$ cat src/rtl/br_gshare_predictor.sv
// br_gshare_predictor: gshare branch direction predictor with 2-bit counter PHT and init walker
module br_gshare_predictor #(
  parameter int INDEX_BITS = 6,
  parameter int HIST_BITS = 6
) (
  input  logic                 clk,
  input  logic                 rst,
  input  logic                 fetch_valid,
  input  logic [31:0]          fetch_pc,
  output logic                 pred_valid,
  output logic                 pred_taken,
  output logic                 pred_ready,
  input  logic                 br_update,
  input  logic                 br_taken,
  input  logic [31:0]          br_pc,
  output logic [HIST_BITS-1:0] ghr_out
);
  typedef enum logic {INIT, RUN} state_t;
  state_t state, state_nxt;
  logic [INDEX_BITS-1:0] init_idx, ghr_ext, f_idx, u_idx;
  logic [HIST_BITS-1:0] ghr;
  logic [HIST_BITS:0] ghr_shift;
  logic [1:0] pht [2**INDEX_BITS];
  logic [1:0] cnt, cnt_nxt;
  logic upd, unused_bits;
  assign ghr_out = ghr;
  assign pred_ready = state == RUN;
  assign upd = pred_ready && br_update;
  assign ghr_ext = INDEX_BITS'(ghr);
  assign ghr_shift = {ghr, br_taken};
  assign f_idx = fetch_pc[INDEX_BITS+1:2] ^ ghr_ext;
  assign u_idx = br_pc[INDEX_BITS+1:2] ^ ghr_ext;
  assign unused_bits = ^{fetch_pc[31:INDEX_BITS+2], fetch_pc[1:0], br_pc[31:INDEX_BITS+2], br_pc[1:0]};
  // Walker finishes after writing the last entry; counter saturates in both directions
  always_comb begin
    state_nxt = (state == INIT && &init_idx) ? RUN : state;
    cnt = pht[u_idx];
    cnt_nxt = br_taken ? (&cnt ? cnt : cnt + 2'd1) : (|cnt ? cnt - 2'd1 : cnt);
  end
  // Control state, history register and the registered prediction
  always_ff @(posedge clk) begin
    if (rst) begin
      state <= INIT;
      init_idx <= '0;
      ghr <= '0;
      pred_valid <= 1'b0;
      pred_taken <= 1'b0;
    end else begin
      state <= state_nxt;
      if (state == INIT) init_idx <= init_idx + INDEX_BITS'(1);
      pred_valid <= pred_ready && fetch_valid;
      pred_taken <= pred_ready && fetch_valid && pht[f_idx][1];
      if (upd) ghr <= ghr_shift[HIST_BITS-1:0];
    end
  end
  // Table storage: init walk writes weakly-not-taken, run mode writes the trained counter
  always_ff @(posedge clk) begin
    if (!rst) begin
      if (state == INIT) pht[init_idx] <= 2'b01;
      else if (upd) pht[u_idx] <= cnt_nxt;
    end
  end
endmodule
$ cat config.mk
export PLATFORM = asap7
export DESIGN_NAME = br_gshare_predictor
export DESIGN_NICKNAME = d
export VERILOG_FILES = /design/src/rtl/br_gshare_predictor.sv
export SDC_FILE = /design/constraint.sdc
export NUM_CORES = 1
export LEC_CHECK = 0
export BUFFER_PORTS_ARGS = -buffer_cell BUFx2_ASAP7_75t_R
export CORE_MARGIN = 2.5
export CORE_UTILIZATION = 60
export CORNER = BC
export DETAILED_ROUTE_END_ITERATION = 6
export GPL_ROUTABILITY_DRIVEN = 0
export PLACE_DENSITY = 0.81
export SLEW_MARGIN = 40
export SYNTH_ARGS = -nofsm -noshare
export SYNTH_HDL_FRONTEND = slang
export SYNTH_SLANG_ARGS = --single-unit
$ cat constraint.sdc
# times in ps, capacitances in fF
create_clock -name clk -period 550 [get_ports clk]
set_input_delay 82.5 -clock clk [delete_from_list [all_inputs] [get_ports clk]]
set_output_delay 82.5 -clock clk [all_outputs]
set_load 0.5 [all_outputs]
==> results by group, run 1 <==
Timing
  – RSZ-0062 raised after global routing: no
  – Setup Total Neg Slack: 0 ps
  – Final WS setup: roughly 130 ps
  – Relative slew slack: 50.5%
  – Slew Viols, Final: 0
  – Fin Hold WS: 27.5 ps
  – Tcrit/Tclk final: 75.9%
  – Final setup viols: 0
  – Final Skew: 4.62 ps
  – Final-report hold violation count: 0
  – Peak Freq: around 2400 MHz
  – Final min period: 418 ps
  – Worst-Margin Slew: between 150 and 200 ps

Detailed routing
  – DRT M2 WL: 1050 um
  – DRT Pass-1 Iters: 4
  – Via/cell ratio: 8.25
  – DRC: 0
  – Routed len/inst: about 2.5 um
  – WL M3: 1430 um
  – Initial DRC count: 312
  – Final WL: 2910 um
  – WL M4: 379 um
  – Total vias in the final route: 9788
  – Final ANT Viol Nets: 0

Logic synthesis
  – Distinct cells, synth: 31
  – Top post-synthesis cells by area: DFFHQNx1, NAND2x1, OA211x2
  – Post-synth top area cell: DFFHQNx1
  – Post-synthesis net count: ~1200
  – Post-synthesis sequential area ratio: 32.2%
  – Synth warn: 1
  – Top cells by count, synth: NAND2x1, DFFHQNx1, INVx1
  – Post-Syn Instances: ~1100
  – Synth top area share: 32.2%
  – Most frequent cell after synthesis: NAND2x1
  – Mapped cell area: 130 um2
  – Seq cells post-synth: between 100 and 150
  – Asr flop ratio synth: 0%
  – Ys flop type: DFFHQNx1
  – Syn avg cell area: 0.119 um2

Final layout
  – Layout area overhead: 3.95%
  – Fin cells: 1186
  – Fillcell total: 1133
  – Area occupied by multi-input gates: around 77 um2
  – FF+latch area: 41.7 um2
  – Layout cell share with drive strength beyond 1: 33.5%
  – Ant diodes: 0
  – NumNets Final: approximately 1100

Critical path
  – Kind of critical path: register to register
  – Crit path DAT: about 480 ps
  – Crit-path max cell delay: 59 ps
  – Critical path fanouts, max: 33
  – Setup crit end kind: register
  – CP max stage cell: XOR2x2
  – Worst path buffer plus inverter count: 2
  – CP cell instances: XOR2x2 -> BUFx3 -> NAND2x1 -> OA211x2 -> OR4x1 -> OA211x2 -> AO221x1 -> MAJx2 -> BUFx3 -> OA22x2
  – Crit path max-delay family: compound AO/OA/AOI/OAI gates
  – CP Launch Type: register
  – CP required: slightly above 600 ps

Die
  – I/O pin count: 78
  – Die height: roughly 20 um
  – # rows: 53
  – Core Region: 209 um2
  – Chip width: 19.7 um
  – DIE AREA: just under 400 um2
  – Starting density of the core: 61.9%

Clocking
  – Root Driver: BUFx4
  – CTS tree: done
  – Clk pin slew, worst setup/hold paths: 12 ps
  – # hold bufs at CTS: 0
  – Setup Fix Bufs, Post-CTS: 0
  – Worst-Skew Late Latency: between 60 and 70 ps
  – Clock sinks: 143
  – Post-cts resize count: 0
  – Clock tree buffer depth: 2
  – Htree depth: 4
  – TritonCTS Buffers: 17

Global routing
  – Gr usage total: under 10%
  – GRT Residual Overflow: 0
  – Vias in the first global route: 8592
  – Maximum number of pins on one net before global-route repair: 65
  – Global-route wire length before repair: 4470 um

Placed design
  – IO Port Bufs: 25
  – Placed Cells: 1155
  – Pre-CTS setup slack: 111 ps
  – HPWL Detailed: 1850 um

Power
  – PD cells: 7310 mW/mm2
  – Peak VDD IR: 2650 uV
  – Leak pwr: between 0.09 and 0.1 uW

Status
  – Status: completed

Flow run
  – Max cap viols: 0

Hold path
  – Hold Crit Class: input pin to register
sequential cells by signal, indices dropped and copies added, names as in the netlist:
register    flops
pred_valid      1
ghr_out         6
pred_taken      1
init_idx        6
pred_ready      1
pht           128
area by class of cell:
| cell class | count | share of cell area (%) |
|---|---|---|
| Multi-Input combinational cell | 771 | 57.3 |
| Sequential cell | 143 | 30.9 |
| Clock buffer | 26 | 3.86 |
| Inverter | 102 | 3.31 |
| Tap cell | 106 | 2.29 |
| Timing Repair Buffer | 33 | 1.96 |
| Clock inverter | 5 | 0.314 |
per-stage QoR:
| step | util (%) | power (uW) | cell area (um2) |
|---|---|---|---|
| final | 64.4 | 986 | 135 |
| after global routing | 64.4 | 1000 | 135 |
| after CTS | 64.4 | 983 | 135 |
| after detailed placement | 61.7 | 563 | 129 |
| after global placement | 61.7 | 562 | 129 |
| after floorplan | - | 555 | 130 |
cell families (layout without fill, tap and decap cells):
kind of cell | count (synthesis) | after routing | share of synthesized area, %
compound gates | 272 | 272 | 24.4
buf+inv | 177 | 166 | 8.26
flops | 143 | 143 | 32.2
simple gates | 475 | 475 | 32.3
xor+xnor | 22 | 22 | 2.72
fa+ha+maj | 2 | 2 | 0.214
metal layers:
| metal | part of all wire (%) | up-vias | GRT usage, % |
|---|---|---|---|
| M1 | - | 3677 | - |
| M2 | 36 | 5299 | 20.8 |
| M3 | 49 | 747 | 18.2 |
| M4 | 13 | 61 | 2.86 |
| M5 | 1.4 | 4 | 1.38 |
| M6 | 0.034 | 0 | 0 |
| M7 | 0 | - | 0 |
final timing paths:
check	startpoint	end	slack, ps	depth (start not counted)
hold / removal	rst	pred_ready	27	2
setup / recovery	ghr_out[0]	pht[43][0]	132	10
setup reg to reg	ghr_out[0]	pht[43][0]	132	10
hold reg to reg	pht[41][0]	pht[41][0]	46	2
placed cells by master (no fill, tap or decap), types with 3 or more instances in the layout:
master	Yosys	final
BUFx12	0	4
OR2x2	21	21
XOR2x2	11	11
INVx1	102	102
BUFx4f	0	4
OA211x2	92	92
AO33x2	6	6
AO22x1	5	5
DFFHQNx1	143	143
OAI21x1	5	5
AO21x1	63	63
BUFx2	57	25
BUFx3	9	6
NOR2x1	75	75
OA22x2	50	50
OR4x1	11	11
OA21x2	32	32
NAND2x1	178	178
AND3x1	71	70
BUFx10	0	16
AO22x2	9	9
AND2x2	61	61
XNOR2x2	11	11
INVx3	0	3
OR3x1	53	53
AOI21x1	5	5
report_power, final:
group / total (uW) / internal [uW] / switching [uW]
logic: 131 / 55.8 / 75.3
registers: 422 / 412 / 9.72
clock network: 433 / 267 / 166
No activity file was read; power rests on OpenSTA's default activity.
==> run 2, diff against run 1 <==
--- a/config.mk
+++ b/config.mk
@@ -7,11 +7,11 @@
 export LEC_CHECK = 0
 export BUFFER_PORTS_ARGS = -buffer_cell BUFx2_ASAP7_75t_R
 export CORE_MARGIN = 2.5
-export CORE_UTILIZATION = 60
+export CORE_UTILIZATION = 55
 export CORNER = BC
 export DETAILED_ROUTE_END_ITERATION = 6
 export GPL_ROUTABILITY_DRIVEN = 0
-export PLACE_DENSITY = 0.81
+export PLACE_DENSITY = 0.79
 export SLEW_MARGIN = 40
 export SYNTH_ARGS = -nofsm -noshare
 export SYNTH_HDL_FRONTEND = slang
==> constraint.sdc (replaced) <==
# times in ps, capacitances in fF
create_clock -name clk -period 340 [get_ports clk]
set_input_delay 51 -clock clk [delete_from_list [all_inputs] [get_ports clk]]
set_output_delay 51 -clock clk [all_outputs]
set_load 0.5 [all_outputs]
==> run 2 against run 1 <==
- non-clock buffer count up 31
- clock power up 55%
- die area up 6.7%
- cell count up 3.0%
- register-to-register slack worse by 120 ps
- design area up 2.3%
- combinational power up 75%
- flip-flop and latch count unchanged
- wire length up 0.76%
- largest power group is now sequential cells
==> results by group, run 2 (same netlist as run 1, synthesis figures left out) <==
Status
  – Status: completed (unchanged)

Critical path
  – Setup crit end kind: register (unchanged)
  – Crit-path max cell delay: 53 ps (was 59 ps)
  – Crit path max-delay family: compound AO/OA/AOI/OAI gates (unchanged)
  – Critical path fanouts, max: 32 (was 33)
  – Crit path capture: pht[51][0] (was pht[43][0])
  – Reg2reg end: pht[51][0] (was pht[43][0])
  – CP Launch Type: register (unchanged)
  – Worst R2R Setup Slack: 8 ps (was 132 ps)
  – CP required: 400 ps (was 608 ps)
  – Worst reg-to-reg path cell count: 10 (unchanged)
  – CP max stage cell: DFFHQNx1 (was XOR2x2)
  – Timing startpoint of the critical path: ghr_out[0] (unchanged)
  – Worst r2r src: ghr_out[0] (unchanged)
  – CP cell instances: XOR2x2 -> BUFx6f -> NAND2x1 -> AO33x2 -> OR4x1 -> AND3x1 -> AO221x1 -> MAJx2 -> BUFx6f -> OA22x2 (was XOR2x2 -> BUFx3 -> NAND2x1 -> OA211x2 -> OR4x1 -> OA211x2 -> AO221x1 -> MAJx2 -> BUFx3 -> OA22x2)
  – Kind of critical path: register to register (unchanged)
  – Stages on worst setup path: 10 (unchanged)
  – Most used cell, CP: BUFx6f
  – Worst path buffer plus inverter count: 2 (unchanged)
  – Crit path DAT: 393 ps (was 475 ps)

Clocking
  – CTS tree: done (unchanged)
  – Setup Fix Bufs, Post-CTS: 0 (unchanged)
  – Root Driver: BUFx4 (unchanged)
  – Post-cts resize count: 0 (unchanged)
  – Worst-Skew Late Latency: 65 ps (was 64 ps)
  – Htree depth: 4 (unchanged)
  – Clock tree buffer depth: 2 (unchanged)
  – Clock sinks: 143 (unchanged)
  – Clk pin slew, worst setup/hold paths: 14 ps (was 12 ps)
  – TritonCTS Buffers: 17 (unchanged)
  – # hold bufs at CTS: 1 (was 0)

Timing
  – Fin Hold WS: 7.27 ps (was 27.5 ps)
  – Final-report hold violation count: 0 (unchanged)
  – Worst-Margin Slew: 151 ps (was 158 ps)
  – Tcrit/Tclk final: 97.7% (was 75.9%)
  – RSZ-0062 raised after global routing: no (unchanged)
  – Final min period: 332 ps (was 418 ps)
  – Final setup viols: 0 (unchanged)
  – Slew Viols, Final: 0 (unchanged)
  – Final WS setup: 7.87 ps (was 132 ps)
  – Final Skew: 4.57 ps (was 4.62 ps)
  – Peak Freq: 3010 MHz (was 2390 MHz)
  – Setup Total Neg Slack: 0 ps (unchanged)
  – Relative slew slack: 52.7% (was 50.5%)

Placed design
  – IO Port Bufs: 25 (unchanged)
  – Pre-CTS setup slack: 14.3 ps (was 111 ps)
  – HPWL Detailed: 2000 um (was 1850 um)

Hold path
  – Hold Crit Class: input pin to register (unchanged)
  – Worst Hold Path Cells: 3 (was 2)

Final layout
  – Most frequent cells in the layout: NAND2x1, DFFHQNx1, INVx1 (unchanged)
  – Layout cell share with drive strength beyond 1: 35.3% (was 33.5%)
  – Layout area overhead: 6.35% (was 3.95%)
  – Max reg flops: 128 (unchanged)
  – Commonest non-fill, non-tap cell in the layout: NAND2x1 (unchanged)
  – Ant diodes: 0 (unchanged)
  – Largest register by flop count: pht (unchanged)
  – NumNets Final: 1168 (was 1137)
  – Final Util: 59.7% (was 64.4%)

Detailed routing
  – Total vias in the final route: 9643 (was 9788)
  – Initial DRC count: 338 (was 312)
  – Final ANT Viol Nets: 0 (unchanged)
  – Routed len/inst: 2.40 um (was 2.45 um)
  – WL M4: 368 um (was 379 um)
  – DRT M2 WL: 1090 um (was 1050 um)
  – DRT Pass-1 Iters: 4 (unchanged)
  – WL M3: 1410 um (was 1430 um)
  – DRC: 0 (unchanged)
  – Via/cell ratio: 7.89 (was 8.25)
  – Final WL: 2930 um (was 2910 um)

Die
  – Starting density of the core: 56.1% (was 61.9%)
  – Core Region: 231 um2 (was 209 um2)
  – Chip width: 20.4 um (was 19.7 um)
  – I/O pin count: 78 (unchanged)
  – DIE AREA: 414 um2 (was 388 um2)
  – # rows: 56 (was 53)
  – Die height: 20.4 um (was 19.7 um)

Global routing
  – M2 Resource Use GR: 20.1% (was 20.8%)
  – M4 Usage GRT: 2.46% (was 2.86%)
  – Gr usage total: 8.43% (was 8.94%)
  – GRT Residual Overflow: 0 (unchanged)
  – GR Util M3: 16.7% (was 18.2%)
  – Global-route wire length before repair: 4480 um (was 4470 um)
  – Maximum number of pins on one net before global-route repair: 52 (was 65)
  – Vias in the first global route: 8450 (was 8592)
  – Busiest layer in global routing: M2 (unchanged)

Power
  – PD cells: 11500 mW/mm2 (was 7310 mW/mm2)
  – Leak pwr: 0.0945 uW (was 0.0916 uW)
  – Peak VDD IR: 4110 uV (was 2650 uV)

Flow run
  – Max cap viols: 0 (unchanged)
-- run 2: power by group --
| group | internal, uW | switching [uW] |
|---|---|---|
| sequential | 666 | 15.5 |
| combinational | 104 | 125 |
| clock | 402 | 267 |
| total | 1170 | 407 |
-- run 2: layer usage --
metal	vias to the layer above	part of all wire [%]
M7	-	0
M6	0	0
M5	2	1.9
M4	49	13
M3	645	48
M2	5209	37
M1	3738	-
-- run 2: per-stage QoR --
stage	std cells	total power (uW)	area (um2)
global route	1222	1610	138
CTS	1221	1580	138
detailed placement	1190	929	132
floorplan	1091	898	130
finish	1222	1580	138
global placement	1190	928	132
-- run 2: final cells by class --
type,instances,area [um2]
Fill cell,1237,93.1
Timing Repair Buffer,64,5.90
Multi-Input combinational cell,771,77.3
Inverter,102,4.46
Clock inverter,7,0.569
Tap cell,112,3.27
Sequential cell,143,41.7
Clock buffer,23,4.74
-- run 2: worst min path at each step --
stage	to	from
2_1_floorplan	pht[11][0]	pht[11][0]
3_3_place_gp	pht[47][0]	pht[47][0]
3_5_place_dp	pht[15][0]	pht[15][0]
4_1_cts	pred_valid	fetch_valid
5_1_grt	pred_ready	rst
6_report	pred_ready	rst
-- run 2: worst min-delay path: stages --
cell	delay [ps]
BUFx2	10
BUFx2	15
AOI21x1	6
==> run 3, diff against run 2 <==
--- a/config.mk
+++ b/config.mk
@@ -6,12 +6,14 @@
 export NUM_CORES = 1
 export LEC_CHECK = 0
 export BUFFER_PORTS_ARGS = -buffer_cell BUFx2_ASAP7_75t_R
+export CELL_PAD_IN_SITES_DETAIL_PLACEMENT = 0
+export CELL_PAD_IN_SITES_GLOBAL_PLACEMENT = 2
 export CORE_MARGIN = 2.5
-export CORE_UTILIZATION = 55
+export CORE_UTILIZATION = 42
 export CORNER = BC
 export DETAILED_ROUTE_END_ITERATION = 6
 export GPL_ROUTABILITY_DRIVEN = 0
-export PLACE_DENSITY = 0.79
+export PLACE_DENSITY_LB_ADDON = 0.1
 export SLEW_MARGIN = 40
 export SYNTH_ARGS = -nofsm -noshare
 export SYNTH_HDL_FRONTEND = slang
==> constraint.sdc (replaced) <==
# times in ps, capacitances in fF
create_clock -name clk -period 423 [get_ports clk]
set_input_delay 63.45 -clock clk [delete_from_list [all_inputs] [get_ports clk]]
set_output_delay 63.45 -clock clk [all_outputs]
set_load 0.5 [all_outputs]
==> run 3 against run 2 <==
- sequential share of layout area increased by 0.66 points
- wire length increased by 16%
- combinational power decreased by 22%
- die area increased by 23%
- global-route usage decreased by 0.50 points
- first-iteration DRC count decreased by 26%
- non-clock buffer count decreased by 24
- total power decreased by 25%
==> results by group, run 3 (same netlist as run 1, synthesis figures left out) <==
Global routing
  – Busiest layer in global routing: M2 (unchanged)
  – Gr usage total: 7.93% (was 8.43%)
  – Vias in the first global route: 8159 (was 8450)
  – GR Util M3: 15.6% (was 16.7%)
  – M2 Resource Use GR: 20.0% (was 20.1%)
  – GRT Residual Overflow: 0 (unchanged)
  – Maximum number of pins on one net before global-route repair: 44 (was 52)
  – Global-route wire length before repair: 4930 um (was 4480 um)
  – M4 Usage GRT: 1.58% (was 2.46%)

Critical path
  – Worst r2r src: ghr_out[0] (unchanged)
  – Most used cell, CP: BUFx6f (unchanged)
  – Crit path max-delay family: compound AO/OA/AOI/OAI gates (unchanged)
  – Kind of critical path: register to register (unchanged)
  – Worst reg-to-reg path cell count: 9 (was 10)
  – CP required: 482 ps (was 400 ps)
  – CP Launch Type: register (unchanged)
  – CP cell instances: XOR2x2 -> BUFx6f -> OA211x2 -> OR4x1 -> AND4x1 -> AO221x1 -> MAJx3 -> BUFx6f -> AO22x1 (was XOR2x2 -> BUFx6f -> NAND2x1 -> AO33x2 -> OR4x1 -> AND3x1 -> AO221x1 -> MAJx2 -> BUFx6f -> OA22x2)
  – Worst path buffer plus inverter count: 2 (unchanged)
  – Crit path DAT: 426 ps (was 393 ps)
  – Critical path fanouts, max: 42 (was 32)
  – CP max stage cell: DFFHQNx1 (unchanged)
  – Setup crit end kind: register (unchanged)
  – Worst R2R Setup Slack: 56 ps (was 8 ps)
  – Reg2reg end: pht[22][1] (was pht[51][0])
  – Crit-path max cell delay: 52 ps (was 53 ps)

Final layout
  – Most frequent cells in the layout: NAND2x1, DFFHQNx1, INVx1 (unchanged)
  – Max reg flops: 128 (unchanged)
  – Layout area overhead: 4.09% (was 6.35%)
  – Largest register by flop count: pht (unchanged)
  – Ant diodes: 0 (unchanged)
  – Fin cells: 1211 (was 1222)
  – Fillcell total: 1724 (was 1237)
  – Layout cell share with drive strength beyond 1: 33.7% (was 35.3%)
  – Commonest non-fill, non-tap cell in the layout: NAND2x1 (unchanged)
  – NumNets Final: 1144 (was 1168)

Timing
  – Final-report hold violation count: 0 (unchanged)
  – Final Skew: 4.79 ps (was 4.57 ps)
  – Final setup viols: 0 (unchanged)
  – Slew Viols, Final: 0 (unchanged)
  – Relative slew slack: 56.6% (was 52.7%)
  – Worst-Margin Slew: 139 ps (was 151 ps)
  – Final min period: 367 ps (was 332 ps)
  – Tcrit/Tclk final: 86.8% (was 97.7%)
  – Peak Freq: 2720 MHz (was 3010 MHz)
  – Fin Hold WS: 9.13 ps (was 7.27 ps)
  – Setup Total Neg Slack: 0 ps (unchanged)
  – RSZ-0062 raised after global routing: no (unchanged)

Detailed routing
  – DRT Pass-1 Iters: 4 (unchanged)
  – DRC: 0 (unchanged)
  – Initial DRC count: 251 (was 338)
  – Via/cell ratio: 7.88 (was 7.89)
  – Total vias in the final route: 9542 (was 9643)
  – Final WL: 3390 um (was 2930 um)
  – Routed len/inst: 2.80 um (was 2.40 um)
  – Final ANT Viol Nets: 0 (unchanged)

Die
  – Die height: 22.6 um (was 20.4 um)
  – DIE AREA: 509 um2 (was 414 um2)
  – Chip width: 22.6 um (was 20.4 um)
  – Core Region: 302 um2 (was 231 um2)
  – I/O pin count: 78 (unchanged)
  – Starting density of the core: 42.9% (was 56.1%)
  – # rows: 64 (was 56)

Placed design
  – IO Port Bufs: 25 (unchanged)
  – Placed Cells: 1184 (was 1190)
  – HPWL Detailed: 2170 um (was 2000 um)

Clocking
  – Worst-Skew Late Latency: 65 ps (about the same)
  – Clock tree buffer depth: 2 (unchanged)
  – Setup Fix Bufs, Post-CTS: 0 (unchanged)
  – Htree depth: 4 (unchanged)
  – Clock sinks: 143 (unchanged)
  – Root Driver: BUFx4 (unchanged)
  – CTS tree: done (unchanged)
  – Clk pin slew, worst setup/hold paths: 11 ps (was 14 ps)
  – # hold bufs at CTS: 0 (was 1)
  – TritonCTS Buffers: 17 (unchanged)
  – Post-cts resize count: 0 (unchanged)

Power
  – Leak pwr: 0.0910 uW (was 0.0945 uW)
  – PD cells: 8790 mW/mm2 (was 11500 mW/mm2)
  – Peak VDD IR: 2920 uV (was 4110 uV)
  – Design Power: 1190 uW (was 1580 uW)

Hold path
  – Worst Hold Path Cells: 2 (was 3)
  – Hold Crit Class: input pin to register (unchanged)
  – Hold Crit Start: rst (unchanged)
  – Worst Hold End: pred_ready (unchanged)

Flow run
  – Max cap viols: 0 (unchanged)

Status
  – Status: completed (unchanged)
run 3: cell count changes in the layout (fill, tap and decap cells not counted), sizes merged:
cell	change
BUF	-21
INV	-6
run 3: where the power goes:
part           switching [uW]  internal (uW)  total [uW]
registers                12.5            536         548
clock network             197            262         459
logic                     102           77.3         179
total                     311            876        1190
run 3: worst reg2reg max path, stage by stage (launching register included):
cell	delay, ps
DFFHQNx1	52
XOR2x2	35
BUFx6f	22
OA211x2	79
OR4x1	27
AND4x1	19
AO221x1	26
MAJx3	40
BUFx6f	26
AO22x1	36
run 3: layout make-up:
class	count	area (um2)	share of cell area [%]
clock buffers	26	4.20	3.11
clock inverters	1	0.0729	0.0540
inverters	102	4.46	3.30
multi-input cells	771	77.3	57.3
flip-flops and latches	143	41.7	30.9
well taps	128	3.73	2.76
repair buffers	40	3.54	2.62
run 3: worst max path at each step:
stage | startpoint | end | slack [ps] | cells after the start
3_3_place_gp | br_pc[2] | pht[22][1] | 43 | 11
2_1_floorplan | br_pc[2] | pht[10][0] | 117 | 10
6_report | ghr_out[0] | pht[22][1] | 56 | 9
3_5_place_dp | br_pc[2] | pht[22][1] | 44 | 11
5_1_grt | ghr_out[0] | pht[42][1] | 55 | 10
4_1_cts | ghr_out[0] | pht[42][1] | 63 | 10
run 3: metrics by stage:
| step | area (um2) | utilization (%) | setup slack (ps) |
|---|---|---|---|
| after floorplan | 130 | - | 117 |
| after global placement | 131 | 43.2 | 42.6 |
| after detailed placement | 131 | 43.2 | 43.8 |
| after CTS | 135 | 44.7 | 63.2 |
| after global routing | 135 | 44.7 | 54.7 |
| final | 135 | 44.7 | 56.0 |
run 3: layer usage:
| layer | routed length (um) | up-vias |
|---|---|---|
| M1 | - | 3687 |
| M2 | 1570 | 5422 |
| M6 | 0 | 0 |
| M5 | 32 | 0 |
| M4 | 192 | 26 |
| M7 | 0 | - |
| M3 | 1590 | 407 |
